--- src/rtl/serial_adder_if.sv ---
// Operand/result bundle for the bit-serial adder.
// The master drives the request, and the slave (the adder) returns status and result.
interface serial_adder_if #(
    parameter int WIDTH = 8
);
    logic             start;
    logic [WIDTH-1:0] A;
    logic [WIDTH-1:0] B;
    logic             Cin;
    logic             busy;
    logic             done;
    logic [WIDTH-1:0] Sum;
    logic             Cout;
    logic             Ovf;

    modport master (output start, A, B, Cin, input busy, done, Sum, Cout, Ovf);
    modport slave  (input start, A, B, Cin, output busy, done, Sum, Cout, Ovf);
endinterface

--- src/rtl/serial_adder.sv ---
// Bit-serial N-bit adder.
// One full-adder cell plus a carry flop resolves one bit per clock, LSB first.
// Sum, Cout and Ovf are held in result registers that update only on completion.
module serial_adder #(
    parameter int WIDTH = 8
) (
    input  logic           clk,
    input  logic           rst_n,
    serial_adder_if.slave  bus
);
    localparam int CW = $clog2(WIDTH) + 1;
    localparam logic [CW-1:0] LAST   = CW'(WIDTH - 1);
    localparam logic [CW-1:0] MSB_M1 = CW'(WIDTH - 2);

    typedef enum logic [1:0] {IDLE, RUN, DONE} state_t;

    state_t           state_q, state_d;
    logic [WIDTH-1:0] rega_q, rega_d;
    logic [WIDTH-1:0] regb_q, regb_d;
    logic [WIDTH-1:0] psum_q, psum_d;
    logic [WIDTH-1:0] sum_q, sum_d;
    logic [CW-1:0]    cnt_q, cnt_d;
    logic             carry_q, carry_d;
    logic             cmsb_q, cmsb_d;   // carry into the MSB, used for Ovf
    logic             cout_q, cout_d;
    logic             ovf_q, ovf_d;
    logic             busy_q, busy_d;
    logic             done_q, done_d;

    logic s_bit, c_bit, accept;

    // Single full-adder cell working on the current LSBs.
    assign s_bit  = rega_q[0] ^ regb_q[0] ^ carry_q;
    assign c_bit  = (rega_q[0] & regb_q[0]) | (carry_q & (rega_q[0] ^ regb_q[0]));
    // A start is ignored while an addition is in progress; in DONE it chains back-to-back.
    assign accept = bus.start && (state_q != RUN);

    // Next-state, datapath and registered-output logic.
    always_comb begin
        state_d = state_q;
        rega_d  = rega_q;
        regb_d  = regb_q;
        psum_d  = psum_q;
        sum_d   = sum_q;
        cnt_d   = cnt_q;
        carry_d = carry_q;
        cmsb_d  = cmsb_q;
        cout_d  = cout_q;
        ovf_d   = ovf_q;

        case (state_q)
            IDLE: state_d = IDLE;
            RUN: begin
                psum_d  = {s_bit, psum_q[WIDTH-1:1]};
                rega_d  = rega_q >> 1;
                regb_d  = regb_q >> 1;
                carry_d = c_bit;
                cnt_d   = cnt_q + CW'(1);
                if (cnt_q == MSB_M1) cmsb_d = c_bit;
                if (cnt_q == LAST) begin
                    sum_d   = {s_bit, psum_q[WIDTH-1:1]};
                    cout_d  = c_bit;
                    ovf_d   = cmsb_q ^ c_bit;
                    state_d = DONE;
                end
            end
            DONE:    state_d = IDLE;
            default: state_d = IDLE;
        endcase

        if (accept) begin
            rega_d  = bus.A;
            regb_d  = bus.B;
            carry_d = bus.Cin;
            psum_d  = '0;
            cnt_d   = '0;
            cmsb_d  = 1'b0;
            state_d = RUN;
        end

        busy_d = (state_d == RUN);
        done_d = (state_d == DONE);
    end

    // State and datapath registers with synchronous active-low reset.
    always_ff @(posedge clk) begin
        if (!rst_n) begin
            state_q <= IDLE;
            rega_q  <= '0;
            regb_q  <= '0;
            psum_q  <= '0;
            sum_q   <= '0;
            cnt_q   <= '0;
            carry_q <= 1'b0;
            cmsb_q  <= 1'b0;
            cout_q  <= 1'b0;
            ovf_q   <= 1'b0;
            busy_q  <= 1'b0;
            done_q  <= 1'b0;
        end else begin
            state_q <= state_d;
            rega_q  <= rega_d;
            regb_q  <= regb_d;
            psum_q  <= psum_d;
            sum_q   <= sum_d;
            cnt_q   <= cnt_d;
            carry_q <= carry_d;
            cmsb_q  <= cmsb_d;
            cout_q  <= cout_d;
            ovf_q   <= ovf_d;
            busy_q  <= busy_d;
            done_q  <= done_d;
        end
    end

    assign bus.busy = busy_q;
    assign bus.done = done_q;
    assign bus.Sum  = sum_q;
    assign bus.Cout = cout_q;
    assign bus.Ovf  = ovf_q;
endmodule

--- src/flat_wrapper.sv ---
// flat-port wrapper written by rule: the top's interface ports become plain ports
module serial_adder_flat 
#(
    parameter int WIDTH = 8
)
  (clk, rst_n, bus_start, bus_A, bus_B, bus_Cin, bus_busy, bus_done, bus_Sum, bus_Cout, bus_Ovf);
  serial_adder_if #(.WIDTH(WIDTH)) bus_i ();
  input  logic clk;
  input  logic rst_n;
  input wire logic [$bits(bus_i.start)-1:0] bus_start;
  input wire logic [$bits(bus_i.A)-1:0] bus_A;
  input wire logic [$bits(bus_i.B)-1:0] bus_B;
  input wire logic [$bits(bus_i.Cin)-1:0] bus_Cin;
  output wire logic [$bits(bus_i.busy)-1:0] bus_busy;
  output wire logic [$bits(bus_i.done)-1:0] bus_done;
  output wire logic [$bits(bus_i.Sum)-1:0] bus_Sum;
  output wire logic [$bits(bus_i.Cout)-1:0] bus_Cout;
  output wire logic [$bits(bus_i.Ovf)-1:0] bus_Ovf;
  assign bus_i.start = bus_start;
  assign bus_i.A = bus_A;
  assign bus_i.B = bus_B;
  assign bus_i.Cin = bus_Cin;
  assign bus_busy = bus_i.busy;
  assign bus_done = bus_i.done;
  assign bus_Sum = bus_i.Sum;
  assign bus_Cout = bus_i.Cout;
  assign bus_Ovf = bus_i.Ovf;
  serial_adder #(.WIDTH(WIDTH)) u_core (.clk(clk), .rst_n(rst_n), .bus(bus_i));
endmodule
--- config.mk ---
export PLATFORM = asap7
export DESIGN_NAME = serial_adder_flat
export DESIGN_NICKNAME = d
export VERILOG_FILES = /design/src/rtl/serial_adder_if.sv /design/src/rtl/serial_adder.sv /design/src/flat_wrapper.sv
export SDC_FILE = /design/constraint.sdc
export NUM_CORES = 1
export LEC_CHECK = 0
export ABC_AREA = 1
export BUFFER_PORTS_ARGS = -buffer_cell BUFx4_ASAP7_75t_R
export CELL_PAD_IN_SITES_DETAIL_PLACEMENT = 1
export CELL_PAD_IN_SITES_GLOBAL_PLACEMENT = 2
export CORE_ASPECT_RATIO = 1.2
export CORE_MARGIN = 1.5
export CORE_UTILIZATION = 38
export CORNER = TC
export CTS_CLUSTER_SIZE = 25
export DETAILED_ROUTE_END_ITERATION = 8
export GPL_TIMING_DRIVEN = 0
export PLACE_DENSITY = 0.91
export SYNTH_ARGS = -nofsm -noshare
export SYNTH_HDL_FRONTEND = slang
export SYNTH_SLANG_ARGS = --single-unit
--- constraint.sdc ---
# times in ps, capacitances in fF
create_clock -name clk -period 245 [get_ports clk]
set_input_delay 12.25 -clock clk [delete_from_list [all_inputs] [get_ports clk]]
set_output_delay 12.25 -clock clk [all_outputs]
set_load 1 [all_outputs]
--- asap7_excerpts/config.mk ---
# From asap7/config.mk (excerpt)
# The design's config.mk overrides what is set with ?=.
export DONT_USE_CELLS          = *x1p*_ASAP7* *xp*_ASAP7*
export DONT_USE_CELLS          += SDF* ICG*
export MIN_ROUTING_LAYER       ?= M2
export MIN_CLK_ROUTING_LAYER   ?= M4
export MAX_ROUTING_LAYER       ?= M7
--- asap7_excerpts/tech.lef ---
# From asap7/lef/asap7_tech_1x_201209.lef (excerpt)
LAYER M2
  TYPE ROUTING ;
  DIRECTION HORIZONTAL ;
  WIDTH 0.018 ;
  PITCH 0.045 0.036 ;
END M2
LAYER M3
  TYPE ROUTING ;
  DIRECTION VERTICAL ;
  PITCH 0.036 ;
  WIDTH 0.018 ;
END M3
LAYER M4
  TYPE ROUTING ;
  DIRECTION HORIZONTAL ;
  PITCH 0.048 ;
  WIDTH 0.024 ;
END M4
LAYER M5
  TYPE ROUTING ;
  DIRECTION VERTICAL ;
  PITCH 0.048 ;
  WIDTH 0.024 ;
END M5
LAYER M6
  TYPE ROUTING ;
  DIRECTION HORIZONTAL ;
  PITCH 0.064 ;
  WIDTH 0.032 ;
END M6
LAYER M7
  TYPE ROUTING ;
  DIRECTION VERTICAL ;
  PITCH 0.064 ;
  WIDTH 0.032 ;
  TYPE ROUTING ;
  DIRECTION VERTICAL ;
END M7
# From asap7/lef/asap7sc7p5t_28_R_1x_220121a.lef (excerpt)
SITE asap7sc7p5t
  CLASS CORE ;
  SIZE 0.054 BY 0.270 ;
END asap7sc7p5t
--- asap7_excerpts/setRC.tcl ---
# From asap7/setRC.tcl (excerpt)
# Resistance in kohm and capacitance in fF, per um of wire. Final timing uses extracted values instead.
set_layer_rc -layer M2 -resistance 4.62311E-02 -capacitance 1.84542E-01
set_layer_rc -layer M3 -resistance 3.63251E-02 -capacitance 1.53955E-01
set_layer_rc -layer M4 -resistance 2.03083E-02 -capacitance 1.89434E-01
set_layer_rc -layer M5 -resistance 1.93005E-02 -capacitance 1.71593E-01
set_layer_rc -layer M6 -resistance 1.18619E-02 -capacitance 1.76146E-01
set_layer_rc -layer M7 -resistance 1.25311E-02 -capacitance 1.47030E-01
set_wire_rc -signal -resistance 3.23151E-02 -capacitance 1.73323E-01
set_wire_rc -clock -resistance 5.13971E-02 -capacitance 1.44549E-01
--- asap7_excerpts/cells.lib ---
/* An excerpt, not the whole library; the values are those that the flow read. Cells: for some kinds
   of gate, the type with the most instances after synthesis. It also covers part of the worst setup
   path after synthesis. Delay tables are given for some arcs of that path. The other tables are
   samples, cut to their first index points. All files have the units and conditions of the first.
   Everything else is left out. */
/* asap7/lib/NLDM/asap7sc7p5t_AO_RVT_TT_nldm_211120.lib.gz */
library (asap7sc7p5t_AO_RVT_TT_nldm_211120) {
  delay_model : table_lookup;
  capacitive_load_unit (1,ff);
  leakage_power_unit : "1pW";
  time_unit : "1ps";
  voltage_unit : "1V";
  nom_temperature : 25;
  nom_voltage : 0.7;
  operating_conditions (PVT_0P7V_25C) {
    process : 1;
    temperature : 25;
    voltage : 0.7;
  }
  power_lut_template (power_template_7x7_x1) {
    variable_1 : input_transition_time;
    variable_2 : total_output_net_capacitance;
  }
  cell (AOI21x1_ASAP7_75t_R) {
    area : 0.11664;
    leakage_power () {
      value : 126.959;
    }
    pin (Y) {
      direction : output;
      function : "(!A1 * !B) + (!A2 * !B)";
      internal_power () {
        related_pin : "B";
        when : "(!A1 * !A2)";
        rise_power (power_template_7x7_x1) {
          index_1 ("5, 10");
          index_2 ("0.36, 0.72, 1.44");
          values ( \
            "0.253657, 0.257604, 0.26242", \
            "0.247912, 0.252821, 0.257262" \
          );
        }
      }
    }
    pin (A1) {
      direction : input;
      capacitance : 1.11252;
      rise_capacitance : 1.09883;
      fall_capacitance : 1.11252;
    }
    pin (A2) {
      direction : input;
      capacitance : 0.963289;
      rise_capacitance : 0.963289;
      fall_capacitance : 0.962465;
    }
    pin (B) {
      direction : input;
      capacitance : 1.13437;
      rise_capacitance : 1.13437;
      fall_capacitance : 1.1324;
    }
  }
}
/* asap7/lib/NLDM/asap7sc7p5t_INVBUF_RVT_TT_nldm_220122.lib.gz */
library (asap7sc7p5t_INVBUF_RVT_TT_nldm_211120) {
  lu_table_template (delay_template_7x7_x1) {
    variable_1 : input_net_transition;
    variable_2 : total_output_net_capacitance;
  }
  cell (INVx4_ASAP7_75t_R) {
    area : 0.08748;
    pin (Y) {
      direction : output;
      function : "!A";
      timing () {
        related_pin : "A";
        timing_sense : negative_unate;
        timing_type : combinational;
        cell_fall (delay_template_7x7_x1) {
          index_1 ("5, 10, 20, 40, 80, 160, 320");
          index_2 ("2.88, 5.76, 11.52, 23.04, 46.08, 92.16, 184.32");
          values ( \
            "5.77387, 8.1719, 12.8876, 22.3056, 41.0858, 78.6737, 153.832", \
            "7.3937, 9.92727, 14.6436, 24.0479, 42.7903, 80.4096, 155.504", \
            "9.68742, 13.0611, 18.2537, 27.7135, 46.4989, 84.037, 159.265", \
            "12.6876, 17.405, 24.3913, 34.9901, 53.5655, 91.2315, 166.59", \
            "16.5167, 23.0462, 32.7445, 46.9008, 68.0923, 105.41, 180.271", \
            "21.3209, 30.2569, 43.6063, 62.9161, 92.1205, 134.655, 209.699", \
            "26.8802, 39.1896, 57.7266, 84.6504, 124.323, 182.389, 268.219" \
          );
        }
      }
    }
    pin (A) {
      direction : input;
      capacitance : 2.33645;
      rise_capacitance : 2.3361;
      fall_capacitance : 2.33645;
    }
  }
}
/* asap7/lib/NLDM/asap7sc7p5t_SEQ_RVT_TT_nldm_220123.lib */
library (asap7sc7p5t_SEQ_RVT_TT_nldm_220123) {
  power_lut_template (passive_power_template_7x1) {
    variable_1 : input_transition_time;
  }
  cell (DFFHQNx1_ASAP7_75t_R) {
    area : 0.2916;
    leakage_power () {
      value : 229.737;
    }
    pin (QN) {
      direction : output;
      function : "IQN";
    }
    pin (CLK) {
      direction : input;
      capacitance : 0.474736;
      rise_capacitance : 0.474467;
      fall_capacitance : 0.474736;
      internal_power () {
        when : "(!D * !QN)";
        fall_power (passive_power_template_7x1) {
          index_1 ("5, 10");
          values ( \
            "0.573837, 0.570405" \
          );
        }
      }
    }
    pin (D) {
      direction : input;
      capacitance : 0.558822;
      rise_capacitance : 0.558822;
      fall_capacitance : 0.555706;
    }
    ff (IQN,IQNN) {
      clocked_on : "CLK";
      next_state : "!D";
    }
  }
}
/* asap7/lib/NLDM/asap7sc7p5t_SIMPLE_RVT_TT_nldm_211120.lib.gz */
library (asap7sc7p5t_SIMPLE_RVT_TT_nldm_211120) {
  lu_table_template (delay_template_7x7_x1) {
    variable_1 : input_net_transition;
    variable_2 : total_output_net_capacitance;
  }
  cell (AND3x2_ASAP7_75t_R) {
    area : 0.10206;
    pin (Y) {
      direction : output;
      function : "(A * B * C)";
      timing () {
        related_pin : "A";
        timing_sense : positive_unate;
        timing_type : combinational;
        cell_rise (delay_template_7x7_x1) {
          index_1 ("5, 10, 20, 40, 80, 160, 320");
          index_2 ("1.44, 2.88, 5.76, 11.52, 23.04, 46.08, 92.16");
          values ( \
            "26.8962, 31.1326, 38.1513, 50.4674, 73.7092, 119.483, 210.722", \
            "28.2226, 32.5626, 39.611, 51.8235, 75.1165, 120.817, 212.08", \
            "31.0709, 35.2807, 42.2934, 54.6271, 77.883, 123.658, 214.906", \
            "36.7671, 40.9843, 48.0089, 60.3513, 83.6053, 129.39, 220.644", \
            "45.1883, 49.5315, 56.6829, 69.2757, 92.564, 138.364, 229.634", \
            "56.9629, 61.4955, 68.6045, 81.1949, 104.723, 150.466, 242.074", \
            "72.672, 77.6638, 85.2566, 97.9025, 121.205, 167.017, 258.846" \
          );
        }
      }
    }
    pin (A) {
      direction : input;
      capacitance : 0.590458;
      rise_capacitance : 0.589166;
      fall_capacitance : 0.590458;
    }
    pin (B) {
      direction : input;
      capacitance : 0.550805;
      rise_capacitance : 0.550805;
      fall_capacitance : 0.539369;
    }
    pin (C) {
      direction : input;
      capacitance : 0.584114;
      rise_capacitance : 0.584114;
      fall_capacitance : 0.571866;
    }
  }
  cell (NOR2x1_ASAP7_75t_R) {
    area : 0.08748;
    leakage_power () {
      value : 82.0628;
    }
    pin (Y) {
      direction : output;
      function : "(!A * !B)";
    }
    pin (A) {
      direction : input;
      capacitance : 1.00136;
      rise_capacitance : 0.963743;
      fall_capacitance : 1.00136;
    }
    pin (B) {
      direction : input;
      capacitance : 1.01718;
      rise_capacitance : 1.01718;
      fall_capacitance : 1.01471;
    }
  }
}
The excerpt's cells in the synthesized netlist --
Instances and area:
- AOI21x1 | number 43, total area 5.016 sq um
- DFFHQNx1 | number 41, total area 11.956 sq um
- NOR2x1 | number 39, total area 3.412 sq um
- AND3x2 | number 1, total area 0.102 sq um
- INVx4 | number 1, total area 0.087 sq um
- types not in the excerpt (23) | number 119, total area 11.489 sq um
- total | number 244, total area 32.061 sq um

Slew, load and delay along the worst setup path after synthesis --
Ideal clock, no wire load.
Launch: path type reg-to-reg, launch clock arrival 0.0 ps
Arcs:
- DFFHQNx1 | timing arc CLK to QN, transitions rise to rise, input slew 0.0 ps, load 4.26 fF, cell delay 64.3 ps
- INVx4 | timing arc A to Y, transitions rise to fall, input slew 48.5 ps, load 3.04 fF, cell delay 13.8 ps
- NOR2x2 | timing arc B to Y, transitions fall to rise, input slew 15.4 ps, load 4.07 fF, cell delay 17.0 ps
- NOR2x2 | timing arc B to Y, transitions rise to fall, input slew 26.6 ps, load 11.44 fF, cell delay 31.7 ps
- NOR2x2 | timing arc B to Y, transitions fall to rise, input slew 44.0 ps, load 4.60 fF, cell delay 25.7 ps
- AND3x2 | timing arc A to Y, transitions rise to rise, input slew 32.4 ps, load 0.56 fF, cell delay 32.0 ps
End of the path: data arrival time 184.5 ps, data required time 224.8 ps, setup slack 40.4 ps

==> report_table.html <==
<table>
<tr><th>Metric</th><th>Value</th></tr>
<tr><th colspan="2">Outcome</th></tr>
<tr><td>Result of the run</td><td>complete, no violations</td></tr>
<tr><th colspan="2">Placement</th></tr>
<tr><td>Weighted congestion at the end of routability-driven global placement</td><td>0.5070</td></tr>
<tr><td>Total of buffers placed on input and output ports</td><td>30</td></tr>
<tr><td>Post-Place Worst Slack</td><td>about 23 ps</td></tr>
<tr><td>Inst Count DP</td><td>346</td></tr>
<tr><td>Post-detailed-placement half-perimeter wirelength</td><td>roughly 440 um</td></tr>
<tr><th colspan="2">Detailed routing</th></tr>
<tr><td>Initial detailed-routing violation count</td><td>20</td></tr>
<tr><td>Mean routed wirelength per cell</td><td>1.532 um</td></tr>
<tr><td>Detailed-route via count</td><td>2,184</td></tr>
<tr><td>TritonRoute pass-1 iters</td><td>2</td></tr>
<tr><td>Remaining DRCs</td><td>0</td></tr>
<tr><td>Number of nets with antenna violations after routing</td><td>0</td></tr>
<tr><td>Via count normalized by instance count</td><td>approximately 5.5</td></tr>
<tr><td>Wire length after detailed routing</td><td>605 um</td></tr>
<tr><th colspan="2">Setup path</th></tr>
<tr><td>End of the worst register-to-register path</td><td>u_core.regb_q[2]</td></tr>
<tr><td>Worst setup path startpoint</td><td>u_core.state_q[1]</td></tr>
<tr><td>Buffers plus inverters on the worst setup path</td><td>3</td></tr>
<tr><td>Critical Path Max Stage Delay</td><td>70 ps</td></tr>
<tr><td>Reg-to-reg startpoint</td><td>u_core.state_q[1]</td></tr>
<tr><td>Data required, critical path</td><td>just under 300 ps</td></tr>
<tr><td>Worst Path Max Fanout</td><td>10</td></tr>
<tr><td>Cells along the critical path</td><td>INVx4 &gt; NOR2x2 &gt; NOR2x2 &gt; BUFx12f &gt; AOI21x1 &gt; AOI21x1 &gt; BUFx2</td></tr>
<tr><td>Critical path depth in cells</td><td>7</td></tr>
<tr><td>Worst setup SP type</td><td>flip-flop</td></tr>
<tr><td>Largest delay contributor family on the critical path</td><td>flip-flops</td></tr>
<tr><td>Slowest cell on crit path</td><td>DFFHQNx1</td></tr>
<tr><td>Endpoint type of the worst setup path</td><td>flip-flop</td></tr>
<tr><td>End point of the critical path</td><td>u_core.regb_q[2]</td></tr>
<tr><td>Register-to-register setup slack</td><td>around 14 ps</td></tr>
<tr><td>Critical path type</td><td>reg2reg</td></tr>
<tr><td>Worst Path Arrival</td><td>between 200 and 300 ps</td></tr>
<tr><td>Cell count of the worst reg-to-reg path</td><td>7</td></tr>
<tr><th colspan="2">STA</th></tr>
<tr><td>Setup TNS</td><td>0 ps</td></tr>
<tr><td>Post-route minimum period</td><td>230.8 ps</td></tr>
<tr><td>Unrepaired setup endpoints after global routing</td><td>false</td></tr>
<tr><td>Relative max-transition margin</td><td>between 70% and 80%</td></tr>
<tr><td>Final worst-path setup slack</td><td>14.21 ps</td></tr>
<tr><td>Part of the cycle the worst path needs</td><td>between 90% and 100%</td></tr>
<tr><td>Worst Max-Slew Pin Slew</td><td>about 72 ps</td></tr>
<tr><td>Hold violation total from the final report</td><td>0</td></tr>
<tr><td>Clock Skew</td><td>4.106 ps</td></tr>
<tr><td>Final max-slew violation count</td><td>0</td></tr>
<tr><td>Count of endpoints failing setup in the final report</td><td>0</td></tr>
<tr><td>Final-layout worst hold slack</td><td>around 3.6 ps</td></tr>
<tr><td>Top achievable clock speed</td><td>4333 MHz</td></tr>
<tr><th colspan="2">Clock tree</th></tr>
<tr><td>CTS tree</td><td>built</td></tr>
<tr><td>Buffers from clock root to sink, at most</td><td>2</td></tr>
<tr><td>Buffer type at the clock tree root</td><td>BUFx2</td></tr>
<tr><td>CTS buffer count</td><td>5</td></tr>
<tr><td>Num Clock Sinks</td><td>a little over 40</td></tr>
<tr><td>H-tree levels</td><td>2</td></tr>
<tr><td>Clock slew seen by the registers of the worst setup and hold paths</td><td>between 30 and 40 ps</td></tr>
<tr><td>Number of gates resized after CTS</td><td>0</td></tr>
<tr><td>Latest clock arrival within the worst-skew pair</td><td>roughly 54 ps</td></tr>
<tr><th colspan="2">Layout</th></tr>
<tr><td>Filler-free cell count of the finished design</td><td>~400</td></tr>
<tr><td>Final-layout fill cell count</td><td>roughly 580</td></tr>
<tr><td>Commonest non-fill, non-tap cell in the layout</td><td>BUFx2</td></tr>
<tr><td>Commonest cells after routing, fill and taps aside</td><td>49 x BUFx2, 43 x AOI21x1, 41 x DFFHQNx1</td></tr>
<tr><td>Nets</td><td>344</td></tr>
<tr><td>Area growth from synthesis to layout</td><td>27.42%</td></tr>
<tr><td>Antenna diode count</td><td>0</td></tr>
<tr><td>Fraction of final layout cells with drive strength greater than 1</td><td>between 30% and 40%</td></tr>
<tr><td>Final core occ</td><td>~50%</td></tr>
<tr><th colspan="2">Global route</th></tr>
<tr><td>Grt ovf</td><td>0</td></tr>
<tr><td>Total routing resource utilization after global routing</td><td>under 10%</td></tr>
<tr><td>Pin count of the biggest net entering global routing</td><td>12</td></tr>
<tr><td>Via count of the first global-routing pass</td><td>2,288</td></tr>
<tr><td>First-pass GRT wire length</td><td>approximately 1000 um</td></tr>
<tr><th colspan="2">Job</th></tr>
<tr><td>Max-cap violations</td><td>0</td></tr>
<tr><th colspan="2">Pwr</th></tr>
<tr><td>Power density over the cells</td><td>just over 9000 nW/um^2</td></tr>
<tr><td>Leak Pwr</td><td>approximately 36 nW</td></tr>
<tr><td>Peak supply drop</td><td>about 2300 uV</td></tr>
<tr><th colspan="2">Synthesis</th></tr>
<tr><td>Post-synthesis async set-or-reset flop share</td><td>0%</td></tr>
<tr><td>Post-synth net total</td><td>around 270</td></tr>
<tr><td>FF+latch count, synth</td><td>between 40 and 50</td></tr>
<tr><td>Syn Std Cell Area</td><td>roughly 32 sq um</td></tr>
<tr><td>Gate Count Post-Synth</td><td>roughly 240</td></tr>
<tr><td>Mean cell area of the mapped netlist</td><td>around 0.13 sq um</td></tr>
<tr><td>Top_reg_cell synth</td><td>DFFHQNx1</td></tr>
<tr><td>Number of library cell types mapped by synthesis</td><td>28</td></tr>
<tr><td>Fraction of the yosys area taken by sequential cells</td><td>a little under two fifths</td></tr>
<tr><td>Ys Warns</td><td>1</td></tr>
<tr><th colspan="2">Die</th></tr>
<tr><td>Die area</td><td>between 100 and 150 sq um</td></tr>
<tr><td>Initial cell density of the core</td><td>39.41%</td></tr>
<tr><td>Die span in y</td><td>roughly 13 um</td></tr>
<tr><td>Floorplan Core Area</td><td>around 81 sq um</td></tr>
<tr><td>Die Wd</td><td>11.39 um</td></tr>
<tr><td>Site row count</td><td>36</td></tr>
<tr><td>Ports placed on the boundary</td><td>32</td></tr>
<tr><th colspan="2">Worst hold path</th></tr>
<tr><td>Hold crit path type</td><td>in2reg</td></tr>
</table>
## layer usage
layer | global-route usage, % | share of wire [%] | wire length (um) | vias to the layer above
M6 | 0 | 0 | 0 | 0
M4 | 2.493 | 6.8 | 41 | 21
M5 | 1.771 | 3.0 | 18 | 0
M3 | 12.36 | 53 | 322 | 65
M7 | 0 | 0 | 0 | -
M2 | 10.20 | 37 | 222 | 1174
M1 | - | - | - | 924
## sequential cells by signal (all words and copies together), names as in the netlist
register	flops
u_core.cnt_q	4
u_core.bus.Cout	1
u_core.bus.busy	1
u_core.state_q	1
u_core.bus.Ovf	1
u_core.carry_q	1
u_core.rega_q	8
u_core.psum_q	7
u_core.bus.Sum	8
u_core.cmsb_q	1
u_core.regb_q	8
## synth_stat cells, types with 2 or more instances
cell	number	area, sq um
BUFx12f	2	0.5249
DFFHQNx1	41	11.96
OAI21x1	12	1.400
OR3x1	6	0.5249
NAND3x1	11	1.764
AOI22x1	2	0.2916
NOR2x1	39	3.412
OA21x2	7	0.7144
AND3x1	2	0.1750
BUFx4f	2	0.2333
NAND2x1	15	1.312
BUFx2	2	0.1458
BUFx6f	3	0.4374
BUFx3	5	0.4374
NOR2x2	4	0.5832
INVx1	36	1.575
NAND2x2	2	0.2916
AOI21x1	43	5.016
## timing repair
item / 4_1_cts / 5_1_grt
endpoints found under the setup margin: 0 / 2
hold buffers: 40 / 1
setup buffers: 0 / 1
hold endpoints to repair: 18 / 1
## worst register-to-register path: stages, from the launching register on
cell	delay [ps]
DFFHQNx1	70
INVx4	15
NOR2x2	16
NOR2x2	40
BUFx12f	33
AOI21x1	14
AOI21x1	13
BUFx2	21
## worst min-delay path by stage
stage                         from                 to  slack (ps)  cells after the start
after global routing      bus_A[1]   u_core.rega_q[1]         0.2                      4
after floorplan              rst_n  u_core.state_q[1]          15                      1
after detailed placement     rst_n  u_core.state_q[1]          42                      2
after global placement       rst_n  u_core.state_q[1]          42                      2
final                     bus_A[1]   u_core.rega_q[1]           4                      4
after CTS                 bus_B[0]   u_core.regb_q[0]         0.7                      4
## stage by stage
stage	area, sq um	power (W)
3_5_place_dp	37.22	0.0002795
4_1_cts	40.69	0.0003790
2_1_floorplan	32.06	0.0002643
5_1_grt	40.85	0.0003895
6_report	40.85	0.0003768
3_3_place_gp	37.22	0.0002790
## cell families after synthesis
logic type / share of synthesized area [%]
AOI/OAI and AO/OA: 24.28
xor gates and xnor gates: 0.5002
and+or+nand+nor: 25.97
buffers and inverters: 11.32
DFF: 37.29
adders and majority gates: 0.6367
## cell type report
class | count | area (sq um) | area share, %
inverter | 39 | 1.852 | 4.532
timing repair buffer | 72 | 6.138 | 15.02
buffer | 14 | 1.779 | 4.354
sequential | 41 | 11.96 | 29.26
tap | 72 | 2.100 | 5.139
multi-input combinational | 150 | 16.48 | 40.33
clock buffer | 7 | 0.5540 | 1.356
## power breakdown
part	leakage [nW]	switching, W	internal, W
clock network	0.546	0.0000630	0.0000323
logic	26.3	0.0000407	0.0000328
registers	9.07	0.00000424	0.000204
(Power assumes the default switching activity.)
